## src/rtl/fsm_quicksort_pkg.sv

```systemverilog
// Shared types for the quicksort engine: bank lifecycle, bank context and index widths.
package fsm_quicksort_pkg;

  localparam int unsigned N      = 16;
  localparam int unsigned BANK_N = 2;

  // Wide enough to carry an over-range enqueue count (N+1 or more) for error detection.
  localparam int unsigned NW     = $clog2(N + 2);
  localparam int unsigned BankW  = (BANK_N > 1) ? $clog2(BANK_N) : 1;

  typedef logic [NW-1:0]    n_t;
  typedef logic [BankW-1:0] bank_n_t;

  typedef enum logic [2:0] {
    StIdle,
    StLoading,
    StReady,
    StSorting,
    StSorted,
    StUnloading
  } bank_status_t;

  typedef struct packed {
    bank_status_t status;
    n_t           n;
    logic         error;
  } bank_state_t;

endpackage

```

## src/rtl/fsm_quicksort_bank_ctxt.sv

```systemverilog
// One sort bank's lifecycle register: status, entry count and error flag.
module fsm_quicksort_bank_ctxt
  import fsm_quicksort_pkg::*;
(
  input  logic        clk_i,
  input  logic        rst_ni,
  input  logic        load_start_i,
  input  logic        load_done_i,
  input  n_t          load_n_i,
  input  logic        sort_start_i,
  input  logic        sort_done_i,
  input  logic        sort_error_i,
  input  logic        unload_start_i,
  input  logic        unload_done_i,
  output bank_state_t state_o
);

  bank_state_t state_q;

  // Bank lifecycle FSM; each strobe only acts in the status it belongs to.
  always_ff @(posedge clk_i or negedge rst_ni) begin
    if (!rst_ni) begin
      state_q <= '{status: StIdle, n: '0, error: 1'b0};
    end else begin
      unique case (state_q.status)
        StIdle: begin
          if (load_start_i) state_q.status <= StLoading;
        end
        StLoading: begin
          if (load_done_i) begin
            if (load_n_i == '0) begin
              // Empty batch: nothing to sort, hand straight to dequeue.
              state_q <= '{status: StSorted, n: '0, error: 1'b0};
            end else if (load_n_i > n_t'(N)) begin
              state_q <= '{status: StSorted, n: '0, error: 1'b1};
            end else begin
              state_q <= '{status: StReady, n: load_n_i, error: 1'b0};
            end
          end
        end
        StReady: begin
          if (sort_start_i) state_q.status <= StSorting;
        end
        StSorting: begin
          if (sort_done_i) begin
            state_q.status <= StSorted;
            state_q.error  <= state_q.error | sort_error_i;
          end
        end
        StSorted: begin
          if (unload_start_i) state_q.status <= StUnloading;
        end
        StUnloading: begin
          if (unload_done_i) state_q <= '{status: StIdle, n: '0, error: 1'b0};
        end
        default: state_q <= '{status: StIdle, n: '0, error: 1'b0};
      endcase
    end
  end

  assign state_o = state_q;

endmodule

```

## src/rtl/fsm_quicksort_bank_sched.sv

```systemverilog
// In-order bank scheduler between the enqueue, sort and dequeue FSMs.
module fsm_quicksort_bank_sched
  import fsm_quicksort_pkg::*;
(
  input  logic                     clk_i,
  input  logic                     rst_ni,
  input  logic                     enq_vld_i,
  output logic                     enq_rdy_o,
  output bank_n_t                  enq_bank_o,
  input  logic                     enq_done_i,
  input  n_t                       enq_n_i,
  output logic                     sort_vld_o,
  input  logic                     sort_rdy_i,
  output bank_n_t                  sort_bank_o,
  output n_t                       sort_n_o,
  input  logic                     sort_done_i,
  input  logic                     sort_error_i,
  output logic                     deq_vld_o,
  input  logic                     deq_rdy_i,
  output bank_n_t                  deq_bank_o,
  output n_t                       deq_n_o,
  output logic                     deq_error_o,
  input  logic                     deq_done_i,
  output bank_state_t [BANK_N-1:0] bank_state_o,
  output logic                     busy_o,
  output logic                     protocol_err_o
);

  localparam int unsigned CntW = $clog2(BANK_N + 1);
  typedef logic [CntW-1:0] cnt_t;

  function automatic bank_n_t ptr_inc(bank_n_t p);
    return (p == bank_n_t'(BANK_N - 1)) ? '0 : bank_n_t'(p + 1'b1);
  endfunction

  bank_n_t wr_ptr_q, wr_ptr_d, srt_ptr_q, srt_ptr_d, rd_ptr_q, rd_ptr_d;
  // Banks the sort pointer has passed that are not yet unloaded; disambiguates
  // srt_ptr == rd_ptr between "sort caught up" and "sort lapped the reader".
  cnt_t    sorted_cnt_q, sorted_cnt_d;
  logic    protocol_err_q, protocol_err_d;

  bank_state_t wr_bank, srt_bank, rd_bank;
  logic enq_fire, sort_fire, deq_fire;
  logic enq_done_ok, sort_done_ok, deq_done_ok, srt_skip, srt_adv;
  logic [BANK_N-1:0] load_start, load_done, sort_start, sort_done, unload_start, unload_done;

  assign wr_bank  = bank_state_o[wr_ptr_q];
  assign srt_bank = bank_state_o[srt_ptr_q];
  assign rd_bank  = bank_state_o[rd_ptr_q];

  assign enq_rdy_o   = (wr_bank.status == StIdle);
  assign enq_bank_o  = wr_ptr_q;
  assign sort_vld_o  = (srt_bank.status == StReady);
  assign sort_bank_o = srt_ptr_q;
  assign sort_n_o    = srt_bank.n;
  assign deq_vld_o   = (rd_bank.status == StSorted);
  assign deq_bank_o  = rd_ptr_q;
  assign deq_n_o     = rd_bank.n;
  assign deq_error_o = rd_bank.error;
  assign protocol_err_o = protocol_err_q;

  assign enq_fire  = enq_vld_i & enq_rdy_o;
  assign sort_fire = sort_vld_o & sort_rdy_i;
  assign deq_fire  = deq_vld_o & deq_rdy_i;

  assign enq_done_ok  = enq_done_i & (wr_bank.status == StLoading);
  assign sort_done_ok = sort_done_i & (srt_bank.status == StSorting);
  assign deq_done_ok  = deq_done_i & (rd_bank.status == StUnloading);
  // A SORTED bank under srt_ptr was sent there by enqueue unless sort has lapped the reader.
  assign srt_skip     = (srt_bank.status == StSorted) & (sorted_cnt_q != cnt_t'(BANK_N));
  assign srt_adv      = sort_done_ok | srt_skip;

  // Route each stage's strobes to the bank its pointer selects.
  always_comb begin
    load_start   = '0;
    load_done    = '0;
    sort_start   = '0;
    sort_done    = '0;
    unload_start = '0;
    unload_done  = '0;
    for (int b = 0; b < BANK_N; b++) begin
      load_start[b]   = enq_fire & (wr_ptr_q == bank_n_t'(b));
      load_done[b]    = enq_done_ok & (wr_ptr_q == bank_n_t'(b));
      sort_start[b]   = sort_fire & (srt_ptr_q == bank_n_t'(b));
      sort_done[b]    = sort_done_ok & (srt_ptr_q == bank_n_t'(b));
      unload_start[b] = deq_fire & (rd_ptr_q == bank_n_t'(b));
      unload_done[b]  = deq_done_ok & (rd_ptr_q == bank_n_t'(b));
    end
  end

  // Pointer, in-flight count and sticky protocol error next state.
  always_comb begin
    wr_ptr_d     = enq_done_ok ? ptr_inc(wr_ptr_q) : wr_ptr_q;
    srt_ptr_d    = srt_adv ? ptr_inc(srt_ptr_q) : srt_ptr_q;
    rd_ptr_d     = deq_done_ok ? ptr_inc(rd_ptr_q) : rd_ptr_q;
    sorted_cnt_d = sorted_cnt_q;
    if (srt_adv && !deq_done_ok) begin
      sorted_cnt_d = sorted_cnt_q + cnt_t'(1);
    end else if (!srt_adv && deq_done_ok) begin
      sorted_cnt_d = sorted_cnt_q - cnt_t'(1);
    end
    protocol_err_d = protocol_err_q
                   | (enq_done_i & ~enq_done_ok)
                   | (sort_done_i & ~sort_done_ok)
                   | (deq_done_i & ~deq_done_ok);
  end

  // Scheduler state registers.
  always_ff @(posedge clk_i or negedge rst_ni) begin
    if (!rst_ni) begin
      wr_ptr_q       <= '0;
      srt_ptr_q      <= '0;
      rd_ptr_q       <= '0;
      sorted_cnt_q   <= '0;
      protocol_err_q <= 1'b0;
    end else begin
      wr_ptr_q       <= wr_ptr_d;
      srt_ptr_q      <= srt_ptr_d;
      rd_ptr_q       <= rd_ptr_d;
      sorted_cnt_q   <= sorted_cnt_d;
      protocol_err_q <= protocol_err_d;
    end
  end

  // Busy whenever any bank has left IDLE.
  always_comb begin
    busy_o = 1'b0;
    for (int b = 0; b < BANK_N; b++) begin
      busy_o = busy_o | (bank_state_o[b].status != StIdle);
    end
  end

  for (genvar g = 0; g < BANK_N; g++) begin : g_bank
    fsm_quicksort_bank_ctxt u_ctxt (
      .clk_i          (clk_i),
      .rst_ni         (rst_ni),
      .load_start_i   (load_start[g]),
      .load_done_i    (load_done[g]),
      .load_n_i       (enq_n_i),
      .sort_start_i   (sort_start[g]),
      .sort_done_i    (sort_done[g]),
      .sort_error_i   (sort_error_i),
      .unload_start_i (unload_start[g]),
      .unload_done_i  (unload_done[g]),
      .state_o        (bank_state_o[g])
    );
  end

endmodule

```

## config.mk

```make
export PLATFORM = asap7
export DESIGN_NAME = fsm_quicksort_bank_sched
export DESIGN_NICKNAME = d
export VERILOG_FILES = /design/src/rtl/fsm_quicksort_pkg.sv /design/src/rtl/fsm_quicksort_bank_ctxt.sv /design/src/rtl/fsm_quicksort_bank_sched.sv
export SDC_FILE = /design/constraint.sdc
export NUM_CORES = 1
export LEC_CHECK = 0
export BUFFER_PORTS_ARGS = -buffer_cell BUFx3_ASAP7_75t_R
export CORE_MARGIN = 1
export CORE_UTILIZATION = 40
export CORNER = BC
export CTS_CLUSTER_SIZE = 40
export DETAILED_ROUTE_END_ITERATION = 7
export PLACE_DENSITY = 0.72
export SYNTH_ARGS = -nofsm -noshare
export SYNTH_HDL_FRONTEND = slang
export SYNTH_HIERARCHICAL = 1
export SYNTH_MINIMUM_KEEP_SIZE = 0
export SYNTH_SLANG_ARGS = --single-unit
```

## constraint.sdc

```tcl
# times in ps, capacitances in fF
create_clock -name clk_i -period 400 [get_ports clk_i]
set_input_delay 80 -clock clk_i [delete_from_list [all_inputs] [get_ports clk_i]]
set_output_delay 80 -clock clk_i [all_outputs]
set_load 0.5 [all_outputs]
```

==> metrics.yaml, run 1 <==
status:
  status: "finished, final reports clean"
clock_network:
  cts-root-buf: "BUFx2"
  postCtsSetupBuffers: 0
  clock-sinks: 24
  ctsHoldBuffers: 0
  clock_path_buffers: 2
  clk_latency_ps: 37
  cts_made_buffers: 3
  cts_htree_levels: 1
  clkTransAtPathRegs_ps: 33
  cts.repair.resized: 0
  cts_tree: "done"
synth:
  syn_area_um2: 27.64
  synth_area_per_cell_um2: 0.1240
  ys_types: 31
  yosysSeqAreaShare: 0.3291
  yosysWarnings: 34
  synth_cells: 223
  synth_top_area_share: 0.3291
  yosys.area.top_type: "DFFASRHQNx1"
  synth.area.top_cells: "DFFASRHQNx1, AO21x1, AND2x2, AO32x1, INVx1"
  ys_ff_latch: 24
die:
  dieWidth_um: 10.31
  core-area_um2: 66.92
  start_util: 0.4131
  dieArea_um2: 106.4
  fp.dieH_um: 10.31
  pin_count: 51
  rows: 30
route:
  post_drt_via_cell_ratio: 6.676
  routed_wl_um: 622
  first_pass_iters: 5
  via_count: 2310
  drtAntennaViolNets: 0
  drt_iter0_markers: 51
  wire_per_inst_um: 1.798
  drcViolationCount: 0
sta:
  fin_skew_ps: 3.400
  setup_ws_ps: 89.55
  fin_tns_setup_ps: 0
  fin_crit_ps: 310.5
  slew_violations: 0
  worstMarginPinSlew_ps: 78.15
  fin_crit_sh: 0.7761
  hold-worst-slack_ps: 40.15
  finalSetupViolations: 0
  relSlewSlack: 0.7558
  max_freq_ghz: 3.221
  hold_viol: 0
  grt_setup_unrepaired: "no"
critical_path:
  required_ps: 320
  rrSetupSlack_ps: 103
  cp.arrival_ps: 230
  cp-end-kind: "primary output"
  reg2reg_depth: 9
  r2r-end: "g_bank[0].u_ctxt/state_o[0]"
  crit_type: "register to primary output"
  cp-start-kind: "register"
  critPathLaunch: "deq_bank_o"
  crit_end: "deq_vld_o"
  crit_fanout: 13
  r2r_start: "deq_bank_o"
pwr:
  p_leak_nw: 19.46
  powerDensity_mw_per_mm2: 21280
  power_mw: 0.7163
  ir_worst_vdd_mv: 4.174
placed_design:
  dpl_cell_area_um2: 33.37
  port_buffers: 50
  gp_congestion: 0.5658
  dp_hpwl_um: 497.2
  place_ws_ps: 113.2
layout:
  nets: 301
  layout_common_cells: "BUFx3, AO21x1, INVx1"
  fin_area_um2: 33.67
  mostFrequentLayoutCell: "BUFx3"
  drive_above_1_share: 0.3741
  nFillCells: 393
  antenna_cells: 0
  ff_latch_area_um2: 9.098
  multi_input_area_um2: 15.38
  area_growth_pct: 21.78
global_route:
  grt_usage: 0.07146
  grt_pass1_wl_um: 999
  grt_max_degree: 25
  overflow: 0
  first_global_vias: 2118
flow_run:
  cap_violations: 0
worst_hold_path:
  worstHoldPathType: "register to register"
  hold_path.startpoint: "sorted_cnt_q[1]"
==> state kept, by name, summed over array words and instances, names as in the netlist <==
register	count
deq_bank_o	1
enq_bank_o	1
g_bank.u_ctxt/state_o	18
protocol_err_o	1
sort_bank_o	1
sorted_cnt_q	2
==> worst min path at each step <==
stage                            to  slack (ps)  cells past startpoint
finish              sorted_cnt_q[1]          40                      1
global route        sorted_cnt_q[1]          41                      1
CTS                 sorted_cnt_q[1]          40                      1
detailed placement  sorted_cnt_q[1]          40                      1
global placement    sorted_cnt_q[1]          39                      1
floorplan           sorted_cnt_q[1]          38                      1
==> critical path, stage by stage (launching register included) <==
cell and delay, ps:
DFFASRHQNx1 73, INVx1 47, AND3x1 27, AO21x1 14
AND2x2 17, BUFx3 13
==> synthesized netlist by cell type <==
library cell  instances
AO21x1               27
INVx1                26
DFFASRHQNx1          24
AND2x2               21
AO32x1               15
NOR2x1               10
OR3x1                 9
NAND2x1               8
AND3x1                7
AND4x1                7
INVx2                 6
OR4x1                 6
AOI21x1               5
BUFx3                 5
BUFx6f                5
OA211x2               5
XNOR2x2               5
NAND3x1               4
OA21x2                4
AND2x4                3
AND3x2                3
TIEHIx1               3
AND5x1                2
AO21x2                2
AOI22x1               2
BUFx2                 2
INVx6                 2
OR2x2                 2
AOI211x1              1
OAI21x1               1
XNOR2x1               1
==> per-layer routing <==
layer,part of all wire,GRT usage,up-vias,wire length (µm)
M3,0.51,0.1473,164,315
M2,0.36,0.1578,1227,226
M7,0,0,-,0
M5,0.047,0.02804,0,29
M4,0.082,0.01310,44,51
M1,-,-,875,-
M6,0,0,0,0
==> kinds of logic (layout without fill, tap and decap cells) <==
| logic type | Yosys count | in the layout | synth area share |
|---|---|---|---|
| other cells | 3 | 24 | 0.004747 |
| buf+inv | 46 | 88 | 0.1097 |
| compound gates | 62 | 62 | 0.2342 |
| simple gates | 82 | 82 | 0.2869 |
| xor+xnor | 6 | 6 | 0.03534 |
| flops | 24 | 24 | 0.3291 |
==> power breakdown <==
group,internal [mW],switching [mW],leakage (nW)
registers,0.132,0.0491,2.65
clock network,0.0118,0.0300,0.179
logic,0.256,0.237,16.6
==> cell type report <==
class / count / share of cell area
multi-input combinational: 150 / 0.4569
clock buffer: 3 / 0.006496
sequential: 24 / 0.2702
clock inverter: 1 / 0.002165
tap: 60 / 0.05197
tie: 24 / 0.03118
timing repair buffer: 50 / 0.1299
inverter: 34 / 0.05110
==> per-stage QoR <==
| stage | cells | utilization |
|---|---|---|
| after floorplan | 244 | - |
| after global placement | 342 | 0.4987 |
| after detailed placement | 342 | 0.4987 |
| after CTS | 346 | 0.5031 |
| after global routing | 346 | 0.5031 |
| final | 346 | 0.5031 |
(Power assumes the default switching activity.)
==> run 2: changes to the inputs <==
==> constraint.sdc (replaced) <==
# times in ps, capacitances in fF
create_clock -name clk_i -period 296 [get_ports clk_i]
set_input_delay 59.2 -clock clk_i [delete_from_list [all_inputs] [get_ports clk_i]]
set_output_delay 59.2 -clock clk_i [all_outputs]
set_load 0.5 [all_outputs]
==> run 2 against run 1 <==
  * Power rose by 39%
  * Clock-buffer cell count did not move
  * First-iteration DRC count fell by 18%
  * Global-route usage rose by 0.059 points
  * Die area did not move
  * Critical endpoint is now g_bank[0].u_ctxt/state_o[0]
==> metrics.yaml, run 2 (synthesized netlist as in run 1, its figures left out) <==
status:
  status: "finished, final reports clean"
die:
  start_util: 0.4131
  rows: 30
  core-area_um2: 66.92
  dieWidth_um: 10.31
  pin_count: 51
  dieArea_um2: 106.4
  fp.dieH_um: 10.31
pwr:
  pwr-share-comb: 0.720
  ir_worst_vdd_mv: 4.802
  p_clk_frac: 0.057
  powerDensity_mw_per_mm2: 28950
  intPower_mw: 0.5580
  switching_share: 0.4378
  power.switching_mw: 0.4345
  p_seq_frac: 0.223
  p_leak_nw: 20.05
placed_design:
  dp_hpwl_um: 493.4
  dpl_cell_area_um2: 33.99
  gp_congestion: 0.5426
  port_buffers: 50
critical_path:
  cp.arrival_ps: 291
  crit_fanout: 12
  cp-start-kind: "register"
  cp-end-kind: "register"
  required_ps: 321
  rrSetupSlack_ps: 30
  crit_type: "register to register"
sta:
  fin_tns_setup_ps: 0
  hold_viol: 0
  relSlewSlack: 0.7659
  hold-worst-slack_ps: 20.19
  fin_crit_ps: 266.2
  finalSetupViolations: 0
  fin_crit_sh: 0.8994
  slew_violations: 0
  fin_skew_ps: 3.296
  worstMarginPinSlew_ps: 74.91
  grt_setup_unrepaired: "no"
  max_freq_ghz: 3.756
clock_network:
  cts_htree_levels: 1
  cts_made_buffers: 3
  clock-sinks: 24
  cts.repair.resized: 0
  ctsHoldBuffers: 0
  postCtsSetupBuffers: 0
  cts-root-buf: "BUFx2"
  clkTransAtPathRegs_ps: 32
  cts_tree: "done"
  clk_latency_ps: 38
  clock_path_buffers: 2
route:
  drcViolationCount: 0
  drt_iter0_markers: 42
  post_drt_via_cell_ratio: 6.714
  via_count: 2370
  first_pass_iters: 4
  drtAntennaViolNets: 0
  wire_per_inst_um: 1.782
  routed_wl_um: 629
layout:
  mostFrequentLayoutCell: "BUFx3"
  layout_common_cells: "BUFx3, AO21x1, INVx1"
  drive_above_1_share: 0.3891
  antenna_cells: 0
  nets: 308
  largest_reg_flops: 18
  fin_area_um2: 34.28
  area_growth_pct: 24.00
global_route:
  first_global_vias: 2109
  grt_usage: 0.07205
  grt_pass1_wl_um: 1005
  overflow: 0
  grt_max_degree: 25
flow_run:
  cap_violations: 0
worst_hold_path:
  worstHoldPathType: "input pin to async pin"
-- run 2: changes by cell type in the layout (fill, tap and decap cells not counted) --
cell and delta:
BUFx3 +7
-- run 2: cell type report --
| type | count | area (µm²) |
|---|---|---|
| Fill cell | 404 | 32.64 |
| Multi-Input combinational cell | 150 | 15.38 |
| Sequential cell | 24 | 9.098 |
| Timing Repair Buffer | 57 | 4.986 |
| Tap cell | 60 | 1.750 |
| Inverter | 34 | 1.720 |
| Tie cell | 24 | 1.050 |
| Clock buffer | 3 | 0.2187 |
| Clock inverter | 1 | 0.07290 |
-- run 2: metrics by stage --
step / worst slack [ps] / power [mW] / instances / utilization
2_1_floorplan: 52.56 / 0.7950 / 244 / -
3_3_place_gp: 37.41 / 0.9351 / 349 / 0.5078
3_5_place_dp: 36.07 / 0.9387 / 349 / 0.5078
4_1_cts: 30.82 / 0.9943 / 353 / 0.5122
5_1_grt: 22.62 / 1.031 / 353 / 0.5122
6_report: 29.77 / 0.9925 / 353 / 0.5122
-- run 2: power groups by stage --
| stage | sequential (mW) | clock, mW | combinational, mW |
|---|---|---|---|
| floorplan | 0.206 | 0 | 0.589 |
| global placement | 0.225 | 0 | 0.710 |
| detailed placement | 0.225 | 0 | 0.713 |
| CTS | 0.222 | 0.0576 | 0.715 |
| global route | 0.225 | 0.0607 | 0.745 |
| finish | 0.221 | 0.0567 | 0.715 |
-- run 2: worst max-delay path: stages, from the launching register on --
cell and delay, ps:
DFFASRHQNx1 75, INVx2 35, AOI21x1 15, AND2x2 21, AND3x1 14, OR3x1 20, OA211x2 34, NAND3x1 16
AO32x1 21
-- run 2: worst paths after layout --
path                            depth (start not counted)             from                     endpoint
max in group asynchronous                               1           rst_ni                  sort_bank_o
worst max-delay path                                    8      sort_bank_o  g_bank[0].u_ctxt/state_o[0]
worst min-delay path                                    1           rst_ni                   enq_bank_o
min in group clk_i                                      3       deq_done_i               protocol_err_o
worst min register to register                          1  sorted_cnt_q[1]              sorted_cnt_q[1]
worst max register to register                          8      sort_bank_o  g_bank[0].u_ctxt/state_o[0]
-- run 2: layer usage --
| layer | vias up | share of wire | wire length, µm | GRT usage |
|---|---|---|---|---|
| M1 | 889 | - | - | - |
| M2 | 1270 | 0.35 | 223 | 0.1618 |
| M3 | 168 | 0.51 | 322 | 0.1473 |
| M4 | 41 | 0.092 | 58 | 0.01534 |
| M5 | 2 | 0.038 | 24 | 0.02453 |
| M6 | 0 | 0 | 0 | 0 |
| M7 | - | 0 | 0 | 0 |
==> run 3: changes to the inputs <==
==> constraint.sdc (replaced) <==
# times in ps, capacitances in fF
create_clock -name clk_i -period 255 [get_ports clk_i]
set_input_delay 51 -clock clk_i [delete_from_list [all_inputs] [get_ports clk_i]]
set_output_delay 51 -clock clk_i [all_outputs]
set_load 0.5 [all_outputs]
==> run 3 against run 2 <==
  * Via count rose by 1.1%
  * Largest power group unchanged
  * Die area unchanged
  * Sequential share of layout area decreased by 0.93 points
==> metrics.yaml, run 3 (synthesized netlist as in run 1, its figures left out) <==
status:
  status: "finished, final reports clean"
critical_path:
  reg2reg_depth: 10
  rrSetupSlack_ps: 8
  required_ps: 280
  slowest_delay_ps: 60
  cp-start-kind: "register"
  cp.arrival_ps: 272
  crit_fanout: 11
  path_cells: "INVx6 > BUFx6f > NOR2x1 > AOI21x1 > AOI211x1 > AND3x1 > OR3x1 > AO21x1 > NAND3x1 > AO32x1"
  cp-end-kind: "register"
  crit_type: "register to register"
  r2r_start: "g_bank[1].u_ctxt/state_o[7]"
  r2r-end: "g_bank[1].u_ctxt/state_o[0]"
  critPathSlowestCell: "DFFASRHQNx1"
die:
  start_util: 0.4131
  dieArea_um2: 106.4
  fp.dieH_um: 10.31
  rows: 30
  pin_count: 51
  core-area_um2: 66.92
  dieWidth_um: 10.31
placed_design:
  port_buffers: 50
  dp_hpwl_um: 515.8
  place_ws_ps: 9.447
  gp_congestion: 0.5635
global_route:
  first_global_vias: 2191
  overflow: 0
  grt_usage: 0.07311
  grt_pass1_wl_um: 1027
  grt_max_degree: 25
layout:
  nets: 320
  mostFrequentLayoutCell: "BUFx3"
  nFillCells: 374
  area_growth_pct: 28.48
  layout_common_cells: "BUFx3, AO21x1, INVx1"
  drive_above_1_share: 0.4164
  fin_util: 0.5307
  antenna_cells: 0
  largest_reg_flops: 18
clock_network:
  cts_tree: "done"
  clk_latency_ps: 37
  cts_made_buffers: 3
  ctsHoldBuffers: 0
  cts_htree_levels: 1
  clock-sinks: 24
  clkTransAtPathRegs_ps: 33
  clock_path_buffers: 2
  cts-root-buf: "BUFx2"
worst_hold_path:
  worstHoldPathType: "input pin to async pin"
sta:
  max_freq_ghz: 4.041
  fin_tns_setup_ps: 0
  hold-worst-slack_ps: 11.90
  fin_crit_sh: 0.9705
  finalSetupViolations: 0
  hold_viol: 0
  slew_violations: 0
  fin_skew_ps: 3.425
  setup_ws_ps: 7.524
  worstMarginPinSlew_ps: 56.39
  grt_setup_unrepaired: "no"
  fin_crit_ps: 247.5
  relSlewSlack: 0.8238
route:
  drtAntennaViolNets: 0
  via_count: 2396
  drcViolationCount: 0
  routed_wl_um: 644
  drt_iter0_markers: 34
  wire_per_inst_um: 1.764
  m4_length_um: 58
  dr_wl_m3_um: 329
  drt-m2-wl_um: 228
  post_drt_via_cell_ratio: 6.564
  first_pass_iters: 4
flow_run:
  cap_violations: 0
pwr:
  powerDensity_mw_per_mm2: 33910
  ir_worst_vdd_mv: 6.783
  p_leak_nw: 21.18
-- run 3: cell types whose count changed in the layout (fill, tap and decap cells not counted) --
cell,delta
BUFx6f,+3
INVx2,+1
BUFx3,+9
INVx1,-1
-- run 3: critical path, delay by kind of cell, from the launching register on --
kind	cells	cell delay [ps]
compound gates	4	74
simple gates	4	73
flops	1	60
buf+inv	2	25
-- run 3: metal layers --
metal	up-vias	global-route usage	share of wire
M1	914	-	-
M2	1274	0.1578	0.35
M3	165	0.1568	0.51
M4	43	0.01647	0.090
M5	0	0.02142	0.042
M6	0	0	0
M7	-	0	0
-- run 3: cell type report --
cell class | count | area [µm²] | share of cell area
inverter | 34 | 1.735 | 0.04885
sequential | 24 | 9.098 | 0.2562
clock inverter | 1 | 0.07290 | 0.002053
tie | 24 | 1.050 | 0.02956
clock buffer | 3 | 0.2187 | 0.006158
multi-input combinational | 150 | 15.38 | 0.4331
timing repair buffer | 69 | 6.211 | 0.1749
tap | 60 | 1.750 | 0.04926
-- run 3: where the power goes --
group	switching [mW]	internal (mW)
Combinational	0.425	0.463
Sequential	0.0430	0.207
Clock	0.0476	0.0186
Total	0.516	0.688
-- run 3: how the worst max path moves through the flow --
stage	from	endpoint	slack [ps]	cells after the start
after floorplan	deq_bank_o	g_bank[0].u_ctxt/state_o[0]	12	10
after global placement	g_bank[0].u_ctxt/state_o[7]	g_bank[0].u_ctxt/state_o[0]	12	10
after detailed placement	g_bank[0].u_ctxt/state_o[7]	g_bank[0].u_ctxt/state_o[0]	9	10
after CTS	g_bank[0].u_ctxt/state_o[7]	g_bank[0].u_ctxt/state_o[0]	4	10
after global routing	g_bank[0].u_ctxt/state_o[7]	g_bank[0].u_ctxt/state_o[0]	2	10
final	g_bank[1].u_ctxt/state_o[7]	g_bank[1].u_ctxt/state_o[0]	8	10
-- run 3: timing repair --
action / CTS / global route
setup buffers: 0 / 2
gates resized for setup: 0 / 1
setup endpoints to repair: 0 / 3
-- run 3: per-stage QoR --
stage | cells | instance area [µm²] | total power [mW]
global route | 365 | 35.52 | 1.246
detailed placement | 359 | 35.04 | 1.135
finish | 365 | 35.52 | 1.204
floorplan | 244 | 28.56 | 0.9228
global placement | 359 | 35.04 | 1.129
CTS | 363 | 35.33 | 1.200
